<file path="config.mk">
export PLATFORM = asap7
export DESIGN_NAME = mc_request_queue
export DESIGN_NICKNAME = d
export VERILOG_FILES = /design/src/rtl/mc_request_queue.sv
export SDC_FILE = /design/constraint.sdc
export NUM_CORES = 1
export LEC_CHECK = 0
export BUFFER_PORTS_ARGS = -buffer_cell BUFx4_ASAP7_75t_R
export CORE_MARGIN = 1.5
export CORE_UTILIZATION = 30
export CORNER = BC
export CTS_CLUSTER_DIAMETER = 10
export CTS_CLUSTER_SIZE = 40
export DETAILED_ROUTE_END_ITERATION = 10
export HOLD_SLACK_MARGIN = 5.0
export SLEW_MARGIN = 20
export SYNTH_ARGS = -nofsm -noshare
export SYNTH_HDL_FRONTEND = slang
export SYNTH_SLANG_ARGS = --single-unit
</file>
<file path="constraint.sdc">
# times in ps, capacitances in fF
create_clock -name clock -period 431 [get_ports clock]
set_input_delay 86.2 -clock clock [delete_from_list [all_inputs] [get_ports clock]]
set_output_delay 86.2 -clock clock [all_outputs]
set_load 2 [all_outputs]
</file>
<file path="src/rtl/mc_request_queue.sv">
// mc_request_queue: captures {time,cmd,addr} trace words into an in-order FIFO and issues the head once cycle reaches its timestamp.
// Optional MCQ_TRACE_EN prints capture/pop/drop/bad_cmd events; undefined by default.
module mc_request_queue #(
  parameter int DEPTH      = 16,
  parameter int ADDR_WIDTH = 36,
  parameter int CMD_WIDTH  = 12,
  parameter int TIME_WIDTH = 12,
  parameter int CYC_WIDTH  = 64
) (
  input  logic                                      clock,
  input  logic                                      reset_n,
  input  logic [CYC_WIDTH-1:0]                      cycle,
  input  logic                                      data_rdy,
  input  logic [TIME_WIDTH+CMD_WIDTH+ADDR_WIDTH-1:0] data_read,
  input  logic                                      shutdown,
  output logic                                      data_req,
  output logic                                      issue_valid,
  input  logic                                      issue_ready,
  output logic [1:0]                                issue_cmd,
  output logic [ADDR_WIDTH-1:0]                     issue_addr,
  output logic [$clog2(DEPTH):0]                    q_count,
  output logic                                      overflow,
  output logic                                      bad_cmd,
  output logic                                      done
);
  localparam int AW = $clog2(DEPTH);
  localparam logic [AW:0] L_DEPTH = (AW+1)'(DEPTH);
  typedef enum logic [1:0] {ST_IDLE, ST_REQ, ST_WAIT, ST_DRAIN} state_t;
  state_t r_state, w_next;
  logic r_rdy_q, r_data_req, r_overflow, r_bad_cmd;
  logic [AW-1:0] r_wr, r_rd;
  logic [AW:0] r_count, w_count_next;
  logic [TIME_WIDTH-1:0] r_time [DEPTH];
  logic [1:0] r_cmd [DEPTH];
  logic [ADDR_WIDTH-1:0] r_addr [DEPTH];
  logic [ADDR_WIDTH-1:0] w_addr;
  logic [CMD_WIDTH-1:0] w_cmd;
  logic [TIME_WIDTH-1:0] w_time;
  logic w_capture, w_bad, w_empty, w_full, w_pop, w_accept, w_drop;
  assign w_addr = data_read[ADDR_WIDTH-1:0];
  assign w_cmd = data_read[ADDR_WIDTH +: CMD_WIDTH];
  assign w_time = data_read[ADDR_WIDTH+CMD_WIDTH +: TIME_WIDTH];
  assign w_capture = data_rdy && !r_rdy_q;
  assign w_bad = w_cmd > CMD_WIDTH'(2);
  assign w_empty = r_count == '0;
  assign w_full = r_count == L_DEPTH;
  // Timestamp is zero-extended; the head blocks everything behind it.
  assign issue_valid = !w_empty && (cycle >= CYC_WIDTH'(r_time[r_rd]));
  assign w_pop = issue_valid && issue_ready;
  // A same-edge pop frees the slot, so a capture into a full queue still lands.
  assign w_accept = w_capture && !w_bad && (!w_full || w_pop);
  assign w_drop = w_capture && !w_bad && w_full && !w_pop;
  assign w_count_next = r_count + (AW+1)'(w_accept) - (AW+1)'(w_pop);
  assign issue_cmd = w_empty ? 2'd0 : r_cmd[r_rd];
  assign issue_addr = w_empty ? '0 : r_addr[r_rd];
  assign q_count = r_count;
  assign data_req = r_data_req;
  assign overflow = r_overflow;
  assign bad_cmd = r_bad_cmd;
  assign done = (r_state == ST_DRAIN) && w_empty && !w_capture;
  always_comb begin
    w_next = r_state;
    if (shutdown) w_next = ST_DRAIN;
    else
      unique case (r_state)
        ST_IDLE:  w_next = ST_REQ;
        ST_REQ:   w_next = w_capture ? ST_WAIT : ST_REQ;
        ST_WAIT:  w_next = (r_rdy_q && !data_rdy) ? ST_REQ : ST_WAIT;
        ST_DRAIN: w_next = ST_DRAIN;
      endcase
  end
  always_ff @(posedge clock or negedge reset_n) begin
    if (!reset_n) begin
      r_state    <= ST_IDLE;
      r_rdy_q    <= 1'b0;
      r_data_req <= 1'b0;
      r_overflow <= 1'b0;
      r_bad_cmd  <= 1'b0;
      r_wr       <= '0;
      r_rd       <= '0;
      r_count    <= '0;
    end else begin
      r_state    <= w_next;
      r_rdy_q    <= data_rdy;
      r_data_req <= (w_next == ST_REQ) && !shutdown && (w_count_next < L_DEPTH);
      r_overflow <= r_overflow || w_drop;
      r_bad_cmd  <= r_bad_cmd || (w_capture && w_bad);
      r_wr       <= w_accept ? r_wr + 1'b1 : r_wr;
      r_rd       <= w_pop ? r_rd + 1'b1 : r_rd;
      r_count    <= w_count_next;
    end
  end
  always_ff @(posedge clock) begin
    if (w_accept) begin
      r_time[r_wr] <= w_time;
      r_cmd[r_wr]  <= w_cmd[1:0];
      r_addr[r_wr] <= w_addr;
    end
  end
`ifdef MCQ_TRACE_EN
  always @(posedge clock) begin
    if (reset_n) begin
      if (w_accept) $display($time, " [MC] CYCLE: %0d CAPTURE cmd %0d addr %x", cycle, w_cmd, w_addr);
      if (w_pop) $display($time, " [MC] CYCLE: %0d POP cmd %0d addr %x", cycle, issue_cmd, issue_addr);
      if (w_drop) $display($time, " [MC] CYCLE: %0d DROP cmd %0d addr %x", cycle, w_cmd, w_addr);
      if (w_capture && w_bad) $display($time, " [MC] CYCLE: %0d BAD_CMD cmd %0d addr %x", cycle, w_cmd, w_addr);
    end
  end
`else
`endif
endmodule

</file>
=== After elaboration in Yosys (flattened, before gate mapping) ===
Memory sizes are Yosys's and may differ from the RTL's.
Cells that the tools add are included.

* Memories: 3
* RAM bits: 800
* Register bits: 19
* Input port bits: 129
* Word-level logic and storage cells: 57
* Output and inout port bits: 48

* Mux-type cells: 8
* Reductions and logical operators: 26
* Equal/unequal tests: 5
* Magnitude comparators: 3
* Add/subtract/negate cells: 4

{| class="wikitable"
|+ Memory list
! name !! words !! width !! rd ports !! clocked after Yosys merged registers in !! write ports !! line !! source
|-
| r_addr || 16 || 36 || 1 || 0 || 1 || 35 || <nowiki>logic [ADDR_WIDTH-1:0] r_addr [DEPTH];</nowiki>
|-
| r_time || 16 || 12 || 1 || 0 || 1 || 33 || <nowiki>logic [TIME_WIDTH-1:0] r_time [DEPTH];</nowiki>
|-
| r_cmd || 16 || 2 || 1 || 0 || 1 || 34 || <nowiki>logic [1:0] r_cmd [DEPTH];</nowiki>
|}

{| class="wikitable"
|+ Operators with widths
! cell !! count
|-
| $ge 64x12->1 || 1
|-
| $mux 36 || 1
|-
| $logic_and 1x1->1 || 13
|-
| $gt 12x2->1 const B || 1
|-
| $add 4x1->4 const B || 2
|-
| $logic_not 1->1 || 8
|-
| $mux 2 || 4
|-
| $pmux 2 s4 || 1
|-
| $add 5x1->5 || 1
|-
| $eq 5x5->1 const B || 1
|-
| $logic_not 5->1 || 1
|-
| $lt 5x5->1 const B || 1
|-
| $sub 5x1->5 || 1
|-
| $eq 2x1->1 const B || 2
|-
| $eq 2x2->1 const B || 2
|-
| $logic_or 1x1->1 || 3
|-
| $logic_not 2->1 || 1
|-
| $mux 1 || 2
|}

=== Logic depth before layout (Yosys ltp) ===
Gate-level depths: netlist of the first run.

* Depth in word-level cells: 10
* Mapped depth: 22
* Depth with buffers taken out: 18

=== Worst setup path after synthesis of the first run ===
No wires, ideal clock.

* Path type: register -> register
* From: register r_rd[1]
* To: register r_data_req (netlist: data_req)
* Period minus slack after synthesis: 437.5 ps
* Stages on the path, launching flop included: 21
* Slack: -6.5 ps
* Required time: 416.4 ps
* Path buffers: 2
* Arrival time: 422.9 ps
* Setup time: 14.6 ps
* Cells stage by stage: DFFASRHQNx1 -> INVx2 -> BUFx2 -> OA211x2 -> OR3x1 -> AND4x1 -> OR4x1 -> AND4x1 -> OA211x2 -> AO32x1 -> BUFx3 -> OAI21x1 -> AND2x2 -> NOR2x1 -> FAx1 -> AND4x1 -> INVx1 -> AND2x2 -> XNOR2x2 -> OR2x2 -> INVx1

* Cells in the longest elaborated chain, start to end: 10

{| class="wikitable"
|+ Ends and longest elaborated chain
! element !! line !! source
|-
| start, declared || 31 || <nowiki>logic [AW-1:0] r_wr, r_rd;</nowiki>
|-
| start signal, assigned || 89 || <nowiki>r_rd <= w_pop ? r_rd + 1'b1 : r_rd;</nowiki>
|-
| $mem_v2 16x12 * || n/a ||
|-
| $ge 64x12->1 * || 48 || <nowiki>assign issue_valid = !w_empty && (cycle >= CYC_WIDTH'(r_time[r_rd]));</nowiki>
|-
| $logic_and 1x1->1 * || 48 ||
|-
| $logic_and 1x1->1 * || 49 || <nowiki>assign w_pop = issue_valid && issue_ready;</nowiki>
|-
| $logic_or 1x1->1 || 51 || <nowiki>assign w_accept = w_capture && !w_bad && (!w_full || w_pop);</nowiki>
|-
| $logic_and 1x1->1 || 51 ||
|-
| $add 5x1->5 || 53 || <nowiki>assign w_count_next = r_count + (AW+1)'(w_accept) - (AW+1)'(w_pop);</nowiki>
|-
| $sub 5x1->5 * || 53 ||
|-
| via w_count_next[4] || 32 || <nowiki>logic [AW:0] r_count, w_count_next;</nowiki>
|-
| $lt 5x5->1 * || 85 || <nowiki>r_data_req <= (w_next == ST_REQ) && !shutdown && (w_count_next < L_DEPTH);</nowiki>
|-
| $logic_and 1x1->1 * || 85 ||
|-
| end signal, assigned || 85 ||
|-
| end, declared || 30 || <nowiki>logic r_rdy_q, r_data_req, r_overflow, r_bad_cmd;</nowiki>
|}

Mark *: on every way through the listed nets, which the timed path passes. The rest lies on a longest branch.
A chain may end at the register's enable or synchronous reset.

=== Final worst setup path of the first run ===
* From: register r_rd[0]
* To: output issue_addr[10]

* Cells in the longest elaborated chain, start to end: 2

{| class="wikitable"
|+ Ends and longest elaborated chain
! element !! line !! source
|-
| $mem_v2 16x36 || n/a ||
|-
| $mux 36 || 55 || <nowiki>assign issue_addr = w_empty ? '0 : r_addr[r_rd];</nowiki>
|-
| end, declared || 20 || <nowiki>output logic [ADDR_WIDTH-1:0] issue_addr,</nowiki>
|}

Every way passes these cells.

==> results of run 1 <==
## critical path: stages (launching register included)
cell         delay (ps)
DFFASRHQNx1          49
BUFx3                21
BUFx12f              15
BUFx12f              15
BUFx16f              17
OA211x2              58
OR3x1                24
NAND3x1              13
INVx1                 9
OA21x2               20
BUFx4                20
## final cells by class
type                    instances  area, um2  share of cell area
multi-input cells            2964      290.4              0.4209
clock buffers                  40      16.34             0.02369
repair buffers                604      84.14              0.1220
flip-flops and latches        819      240.5              0.3485
well taps                     413      12.04             0.01745
clock inverters                27      8.748             0.01268
inverters                     838      36.87             0.05344
tie cells                      19     0.8311            0.001205
repair inverters                1    0.08748           0.0001268
## cell families (layout without fill, tap and decap cells)
| kind of cell | Yosys count | in the layout |
|---|---|---|
| AOI/OAI and AO/OA | 1373 | 1373 |
| adders and majority gates | 3 | 3 |
| buffers and inverters | 1317 | 1510 |
| xor gates and xnor gates | 14 | 14 |
| DFF | 819 | 819 |
| and+or+nand+nor | 1574 | 1574 |
| other | 1 | 19 |
## per-layer routing
layer	up-vias	part of all wire	track usage
M1	17298	-	-
M2	27030	0.39	0.2258
M3	3629	0.46	0.1741
M4	254	0.13	0.02133
M5	6	0.019	0.01289
M6	0	0.00027	0
M7	-	0	0
## cells in the final DEF, fill, tap and decap left out, drive strengths merged, types with 48 or more instances in the layout
master  netlist  final
OR3         719    719
OA21        618    618
AND2         48     48
AO21        301    301
OA211       379    379
INV         838    848
NAND2       399    399
BUF         479    644
DFFHQN      800    800
AND3        286    286
## cell usage after synthesis, types with 2 or more instances
master | number | area, um2
INVx1 | 837 | 36.61
DFFHQNx1 | 800 | 233.3
OR3x1 | 719 | 62.90
OA21x2 | 618 | 63.07
BUFx2 | 402 | 29.31
NAND2x1 | 399 | 34.90
OA211x2 | 379 | 44.21
AO21x1 | 301 | 26.33
AND3x1 | 286 | 25.02
BUFx3 | 66 | 5.774
AND2x2 | 48 | 4.199
NAND3x1 | 29 | 4.651
AOI21x1 | 27 | 3.149
OR4x1 | 26 | 2.654
NOR2x1 | 21 | 1.837
DFFASRHQNx1 | 19 | 7.203
OAI21x1 | 19 | 2.216
XNOR2x2 | 13 | 2.085
AND4x1 | 11 | 1.123
NOR3x1 | 11 | 1.764
OR2x2 | 9 | 0.7873
AOI211x1 | 8 | 1.400
OR5x1 | 7 | 0.8165
NOR3x2 | 6 | 1.750
BUFx6f | 5 | 0.7290
AO22x1 | 4 | 0.5249
AOI22x1 | 4 | 0.5832
BUFx4f | 4 | 0.4666
OA33x2 | 4 | 0.5832
AND5x1 | 2 | 0.2333
AO32x1 | 2 | 0.2333
MAJx2 | 2 | 0.2624
OAI22x1 | 2 | 0.2916
## state kept, by name (all words and copies together), names as in the netlist
| signal | flops |
|---|---|
| r_rd | 4 |
| data_req | 1 |
| r_time | 192 |
| overflow | 1 |
| r_addr | 576 |
| r_wr | 4 |
| r_state | 2 |
| bad_cmd | 1 |
| q_count | 5 |
| r_cmd | 32 |
| r_rdy_q | 1 |
## how the worst max path moves through the flow
stage                   start  slack [ps]  depth (start not counted)              to
global route          r_rd[0]         -73                         14     issue_valid
CTS                   r_rd[0]         -68                         14     issue_valid
finish                r_rd[0]         -66                         10  issue_addr[10]
floorplan             r_rd[1]          -1                         20        data_req
global placement    cycle[42]         -20                         18        data_req
detailed placement  cycle[42]         -19                         18        data_req
## stage by stage
stage               power [mW]  setup slack (ps)
floorplan                6.434            -1.426
global placement         7.433            -20.23
detailed placement       7.439            -19.44
CTS                      10.22            -68.28
global route             10.96            -72.85
finish                   10.72            -66.48
## power breakdown
part	switching (mW)	total (mW)	leakage [nW]	internal (mW)
clock	1.25	2.51	22.0	1.26
combinational	2.48	5.31	380	2.83
sequential	0.0273	2.90	133	2.87
## what timing repair did
action / in CTS / in global routing
setup buffers: 18 / 76
cloned: 27 / 55
gates resized for setup: 143 / 255
endpoints found under the setup margin: 65 / 834
pin swaps: 61 / 160
==> results.tsv, run 1 <==
metric	value	unit
status	complete, but fails checks	
violations	setup timing	
place_inst	5485	
ys_seq_elements	819	
ctsHoldBuffers	0	
setup-violations-final	739	
htree_levels	2	
vias_per_cell	8.422	
ant_nets	0	
hpwl	10.68	mm
cp_max_fo	88	
area_delta_synth_final	14.47	%
dieArea	2287	um2
crit_required	345	ps
crit_path_end_kind	output pin	
dr.pass1.iters	4	
numCtsBuffers	37	
max_slew.worst_pin.slew	238.5	ps
irDropWorstVdd	6835	uV
post_synth_inst_count	5101	
cts_tree	done	
p_per_area	15530	nW/um2
whs_path_depth	1	
synth_xor_area_frac	0.003725	
clock-sinks	819	
core-area	1994	um2
r2r_end	r_addr[2][26]	
portBuffers	176	
fillers	8969	
synth-compound-area-share	0.2382	
leakage	535.6	nW
grt-ovfl-total	0	
fin_crit_sh	1.154	
maxSlewViolCount	0	
drt-m2-wl	7.413	mm
rows	165	
clock_skew	12.02	ps
fin_nets	5414	
hold_viol_final	0	
place_congestion	0.5628	
clk_pin_slew_worst_paths	24	ps
post_synth.cell_area_avg	0.1182	um2
placed_cell_area	627.4	um2
hp-start	data_rdy	
hold_ws	18.84	ps
crit_type	reg -> out	
rr_startpoint	r_rd[0]	
vias	48217	
postLayoutCoreUtil	0.3460	
grt_max_degree	101	
netlist_area	602.7	um2
grt_pass1_vias	39824	
async_flop_share	0.02320	
worstRegToRegCells	21	
min_path_type	in -> reg	
start_util	0.3022	
route.detailed.drc	0	
rsz0062_at_grt	true	
synth-simple-area-share	0.2366	
cts_buffer_depth	3	
ys.flop_type	DFFHQNx1	
grt_pass1_wl	25.17	mm
fin_ws	-66.48	ps
fin_area	690.0	um2
synth_comb_area_leader	compound AO/OA/AOI/OAI gates	
drt-total-wl	18.84	mm
ff2ff_setup_slack	-37	ps
worstSetupStartpointType	register	
clock_latency	77	ps
hold_end	r_rdy_q	
yosysUniqueCellTypes	44	
die_h	47.82	um
io_pins	177	
track_usage	0.08932	
drive_above_1_share	0.3349	
instances_no_fill	5725	
wl_m4	2.476	mm
setup-tns-final	-9339	ps
die_w	47.82	um
wl_per_cell	3.291	um
clock.fmax	2.010	GHz
period_needed	497.5	ps
drt_iter0_drc	1182	
yosys_warnings	1	
antenna-diode-count	0	
maxSlewHeadroom	0.2546	
synth_fa_ha_area_frac	0.0007741	
wl_m3	8.583	mm
root_buffer	BUFx16f	
cp_data_arrival_time	411	ps
synth_seq_area_share	0.3990	
drv_cap	0	
Note: power is estimated with default switching activity, not from simulation.
==> run 2, diff against run 1 <==
Settings changed: RECOVER_POWER from default to 25, SETUP_SLACK_MARGIN from default to 10.0.
==> run 2 against run 1 <==
  * The flow still finishes with violations (setup timing)
  * Flip-flop and latch count unchanged
  * Clock power is essentially flat
  * First-iteration DRC count decreased by 8.0%
  * Hold slack worse by 0.60 ps
  * Die area stayed put
  * Clock skew fell by 0.17 ps
  * Sequential share of layout area grew 0.46 points
  * Critical path depth is 4 higher
  * Combinational power fell by 5.5%
  * Cell area shrank 1.3%
  * Worst setup slack improved by 3.9 ps
  * Critical path type unchanged
  * Critical endpoint is now issue_valid
  * Largest cell class unchanged
  * Highest routed layer unchanged
==> results.tsv, run 2 (same netlist as run 1, synthesis figures left out) <==
metric	value	unit
final_cell_mix	INVx1, DFFHQNx1, OR3x1, OA21x2, NAND2x1	
ant_nets	0	
rows	165	
die_w	47.82	um
cts_tree	done	
drive_above_1_share	0.3294	
cp_data_arrival_time	407	ps
largest_register_ffs	576	
cp.depth	14	
cp_top_family	compound AO/OA/AOI/OAI gates	
track_usage	0.09255	
cp_max_fo	7	
core-area	1994	um2
mostFrequentLayoutCell	INVx1	
fin_ws	-62.55	ps
vias_per_cell	8.369	
drt_iter0_drc	1087	
grt-ovfl-total	0	
irDropWorstVdd	6791	uV
root_buffer	BUFx16f	
clock_skew	11.85	ps
worst-path-buf-inv	5	
clk_pin_slew_worst_paths	19	ps
fin_area	681.0	um2
dieArea	2287	um2
die_h	47.82	um
worst_path_largest_cell_delay	47	ps
cp_cell_sequence	BUFx6f > BUFx12f > BUFx12f > NAND2x1 > OA211x2 > OR3x1 > AND4x1 > OR4x1 > AND4x2 > OA211x2 > AO32x1 > BUFx3 > OA21x2 > BUFx6f	
internal_power	6.735	mW
setup-violations-final	668	
max_slew.worst_pin.slew	211.8	ps
hold_viol_final	0	
seqPwrFrac	0.278	
grt_pass1_vias	40186	
whs_path_depth	1	
dr.pass1.iters	4	
pre_cts_slack	-19.44	ps
p_per_area	15320	nW/um2
crit_type	reg -> out	
placed_cell_area	627.4	um2
worstSetupStartpointType	register	
grt_max_degree	86	
clock_latency	77	ps
route.detailed.drc	0	
grt_pass1_wl	25.89	mm
min_path_type	in -> reg	
power.net_switching	3.695	mW
place_congestion	0.5628	
hpwl	10.68	mm
period_needed	493.6	ps
crit_path_end_kind	output pin	
rsz0062_at_grt	true	
cts_buffer_depth	3	
status	complete, but fails checks	
portBuffers	176	
drt-total-wl	18.47	mm
reg.largest.list	r_addr x576, r_time x192, r_cmd x32	
htree_levels	2	
io_pins	177	
wl_per_cell	3.252	um
power_frac_comb	0.481	
largest_register	r_addr	
swShare	0.3542	
fin_crit_sh	1.145	
start_util	0.3022	
maxSlewViolCount	0	
leakage	525.8	nW
area_delta_synth_final	12.98	%
fin_nets	5369	
clock-sinks	819	
vias	47535	
ctsHoldBuffers	0	
clockPowerShare	0.241	
violations	setup timing	
maxSlewHeadroom	0.3381	
fin_total_pwr	10.43	mW
numCtsBuffers	37	
ff2ff_setup_slack	-39	ps
cp_slowest_cell	DFFASRHQNx1	
hold_ws	18.24	ps
antenna-diode-count	0	
worstRegToRegCells	23	
crit_required	345	ps
drv_cap	0	
clock.fmax	2.026	GHz
[run 2: timing repair]
item / 4_1_cts / 5_1_grt
setup buffers: 38 / 26
gates resized for setup: 255 / 48
pin swaps: 119 / 59
endpoints found under the setup margin: 355 / 845
gates cloned: 59 / 5
endpoints found under the hold margin: 0 / 0
[run 2: path summary, 6_finish.rpt]
kind	from	endpoint
hold / removal	data_rdy	r_rdy_q
max in group asynchronous	reset_n	q_count[0]
hold reg to reg	overflow	overflow
setup reg to reg	r_rd[0]	data_req
min in group asynchronous	reset_n	r_rdy_q
setup / recovery	r_rd[0]	issue_valid
[run 2: routing by layer]
| layer | wire length (um) | vias up | share of wire | global-route usage |
|---|---|---|---|---|
| M5 | 387 | 4 | 0.021 | 0.01429 |
| M6 | 4 | 0 | 0.00022 | 0 |
| M2 | 7317 | 26712 | 0.40 | 0.2341 |
| M1 | - | 17208 | - | - |
| M4 | 2345 | 230 | 0.13 | 0.02407 |
| M3 | 8419 | 3381 | 0.46 | 0.1781 |
| M7 | 0 | - | 0 | 0 |
[run 2: power by group through the flow]
| stage | combinational (mW) | clock, mW | sequential [mW] |
|---|---|---|---|
| global route | 5.20 | 2.59 | 2.90 |
| detailed placement | 4.43 | 0 | 3.01 |
| floorplan | 3.43 | 0 | 3.00 |
| CTS | 4.84 | 2.51 | 2.90 |
| finish | 5.02 | 2.51 | 2.90 |
| global placement | 4.43 | 0 | 3.01 |
[run 2: stage by stage]
step	cells	setup TNS (ps)	utilization
finish	5680	-5898	0.3415
global route	5680	-13462	0.3415
CTS	5649	-1901	0.3387
detailed placement	5485	-47.24	0.3146
global placement	5485	-25.90	0.3146
floorplan	5119	-1.426	-
[run 2: layout make-up]
cell class | count | area (um2)
Clock buffer | 40 | 16.34
Tap cell | 413 | 12.04
Sequential cell | 819 | 240.5
Inverter | 838 | 36.84
Tie cell | 19 | 0.8311
Multi-Input combinational cell | 2964 | 290.4
Clock inverter | 27 | 8.748
Fill cell | 9005 | 1313
Timing Repair Buffer | 560 | 75.28
==> run 3, diff against run 2 <==
Settings changed: CORE_ASPECT_RATIO from default to 0.75.
==> run 3 against run 2 <==
  * Non-clock buffer count is 87 higher
  * Hold slack better by 3.7 ps
  * The run still ends with setup timing unresolved
  * Clock power is 11% lower
  * Largest cell class unchanged
  * Register-to-register slack worse by 5 ps
  * Fmax is 2.8% lower
  * Utilization is 0.40 points higher
  * Die area is 0.12% higher
==> results.tsv, run 3 (same netlist as run 1, synthesis figures left out) <==
metric	value	unit
status	complete, but fails checks	
violations	setup timing	
die_h	41.82	um
dieArea	2290	um2
worstRegToRegCells	24	
ant_nets	0	
portBuffers	176	
worst_path_largest_cell_delay	44	ps
fin_total_pwr	10.72	mW
vias_per_cell	8.488	
route.detailed.drc	0	
drt-m2-wl	7.736	mm
maxSlewViolCount	0	
numCtsBuffers	31	
largest_register	r_addr	
wl_per_cell	3.346	um
cp_slowest_cell	DFFASRHQNx1	
clock.fmax	1.969	GHz
grt-ovfl-total	0	
start_util	0.3018	
clock_skew	12.03	ps
dr.pass1.iters	4	
area_delta_synth_final	14.47	%
drt_iter0_drc	1153	
min_path_type	in -> async	
worstSetupStartpointType	register	
cp_data_arrival_time	422	ps
rr_startpoint	r_rd[0]	
grt_max_degree	67	
wl_m3	8.369	mm
clock-sinks	819	
crit_path_end_kind	output pin	
final_cell_mix	INVx1, DFFHQNx1, OR3x1, OA21x2, OA211x2	
drive_above_1_share	0.3414	
antenna-diode-count	0	
cp_cell_sequence	BUFx6f > BUFx6f > BUFx12f > BUFx12f > BUFx12f > NAND2x1 > OA211x2 > AO21x1 > OA21x2 > OR3x1 > OA211x2 > AND3x1 > AO32x2 > BUFx6f > OA21x2 > BUFx6f	
setup-violations-final	833	
reg.largest.list	r_addr x576, r_time x192, r_cmd x32	
rows	143	
io_pins	177	
crit_type	reg -> out	
grt_pass1_vias	40489	
fin_ws	-77.00	ps
period_needed	508.0	ps
fin_nets	5452	
grt_pass1_wl	26.42	mm
hpwl	11.05	mm
cp_max_fo	7	
clock_latency	85	ps
track_usage	0.09339	
core-area	1997	um2
vias	49028	
crit_top_cell	BUFx6f	
wl_m4	2.844	mm
max_slew.worst_pin.slew	181.0	ps
largest_register_ffs	576	
cts_tree	done	
die_w	54.76	um
irDropWorstVdd	8684	uV
p_per_area	15530	nW/um2
fin_crit_sh	1.179	
root_buffer	BUFx16f	
mostFrequentLayoutCell	INVx1	
crit_required	345	ps
ff2ff_setup_slack	-43	ps
maxSlewHeadroom	0.4344	
rsz0062_at_grt	true	
place_congestion	0.5669	
clk_pin_slew_worst_paths	20	ps
cts_buffer_depth	3	
drv_cap	0	
pre_cts_slack	-27.10	ps
hold_viol_final	0	
fillers	9085	
leakage	531.3	nW
r2r_end	data_req	
htree_levels	1	
drt-total-wl	19.33	mm
==> run 3: cell count changes in the layout (fill, tap and decap cells not counted), moves of 4 or more <==
cell	delta
BUFx6f	+43
BUFx3	+32
BUFx4f	+11
NAND2x1	-11
NAND2x2	+11
BUFx4	-6
CKINVDCx14	-5
BUFx2	+4
==> run 3: worst max-delay path by stage <==
stage	slack, ps	end	cells after the start	from
2_1_floorplan	-1	data_req	20	r_rd[1]
3_3_place_gp	-26	data_req	21	r_rd[0]
3_5_place_dp	-27	data_req	21	r_rd[0]
4_1_cts	-76	issue_valid	14	r_rd[0]
5_1_grt	-88	issue_valid	16	r_rd[0]
6_report	-77	issue_valid	16	r_rd[0]
==> run 3: critical path: cells and delay by family (launching register included) <==
| family | cells | cell delay (ps) |
|---|---|---|
| compound gates | 6 | 138 |
| buf+inv | 7 | 103 |
| flops | 1 | 44 |
| simple gates | 3 | 44 |
==> run 3: per-stage QoR <==
stage / cell area (um2) / hold WS [ps] / instances / util / setup TNS, ps
after global routing: 690.0 / 16.46 / 5776 / 0.3454 / -22850
after detailed placement: 631.1 / 37.97 / 5537 / 0.3160 / -5683
after CTS: 671.5 / 8.302 / 5683 / 0.3362 / -3256
final: 690.0 / 21.91 / 5776 / 0.3454 / -17052
after floorplan: 603.8 / 35.82 / 5119 / - / -1.426
after global placement: 631.1 / 37.35 / 5537 / 0.3160 / -4757
==> run 3: power breakdown <==
part           internal, mW  total, mW  switching (mW)
Combinational          2.98       5.59            2.61
Sequential             2.87       2.89          0.0285
Clock                  1.06       2.23            1.17
Total                  6.91       10.7            3.81
==> run 3: layout make-up <==
cell class	instances	area, um2	share of cell area
sequential	819	240.5	0.3485
inverter	838	36.77	0.05329
clock buffer	37	13.94	0.02020
timing repair buffer	647	87.48	0.1268
timing repair inverter	1	0.1458	0.0002113
tie	19	0.8311	0.001204
multi-input combinational	2965	291.3	0.4222
tap	431	12.57	0.01822
clock inverter	19	6.474	0.009382
==> run 3: what timing repair did <==
action / in CTS / in global routing
setup buffers: 37 / 66
hold buffers: 2 / 0
hold endpoints to repair: 7 / 0
pin swaps: 109 / 161
endpoints found under the setup margin: 839 / 846
gates resized for setup: 176 / 160
gates cloned: 51 / 30
==> run 3: layer usage <==
| layer | global-route usage | share of wire | up-vias |
|---|---|---|---|
| M1 | - | - | 17370 |
| M4 | 0.02695 | 0.15 | 248 |
| M3 | 0.1701 | 0.43 | 3974 |
| M5 | 0.01322 | 0.020 | 2 |
| M6 | 0 | 0 | 0 |
| M2 | 0.2464 | 0.40 | 27434 |
| M7 | 0 | 0 | - |
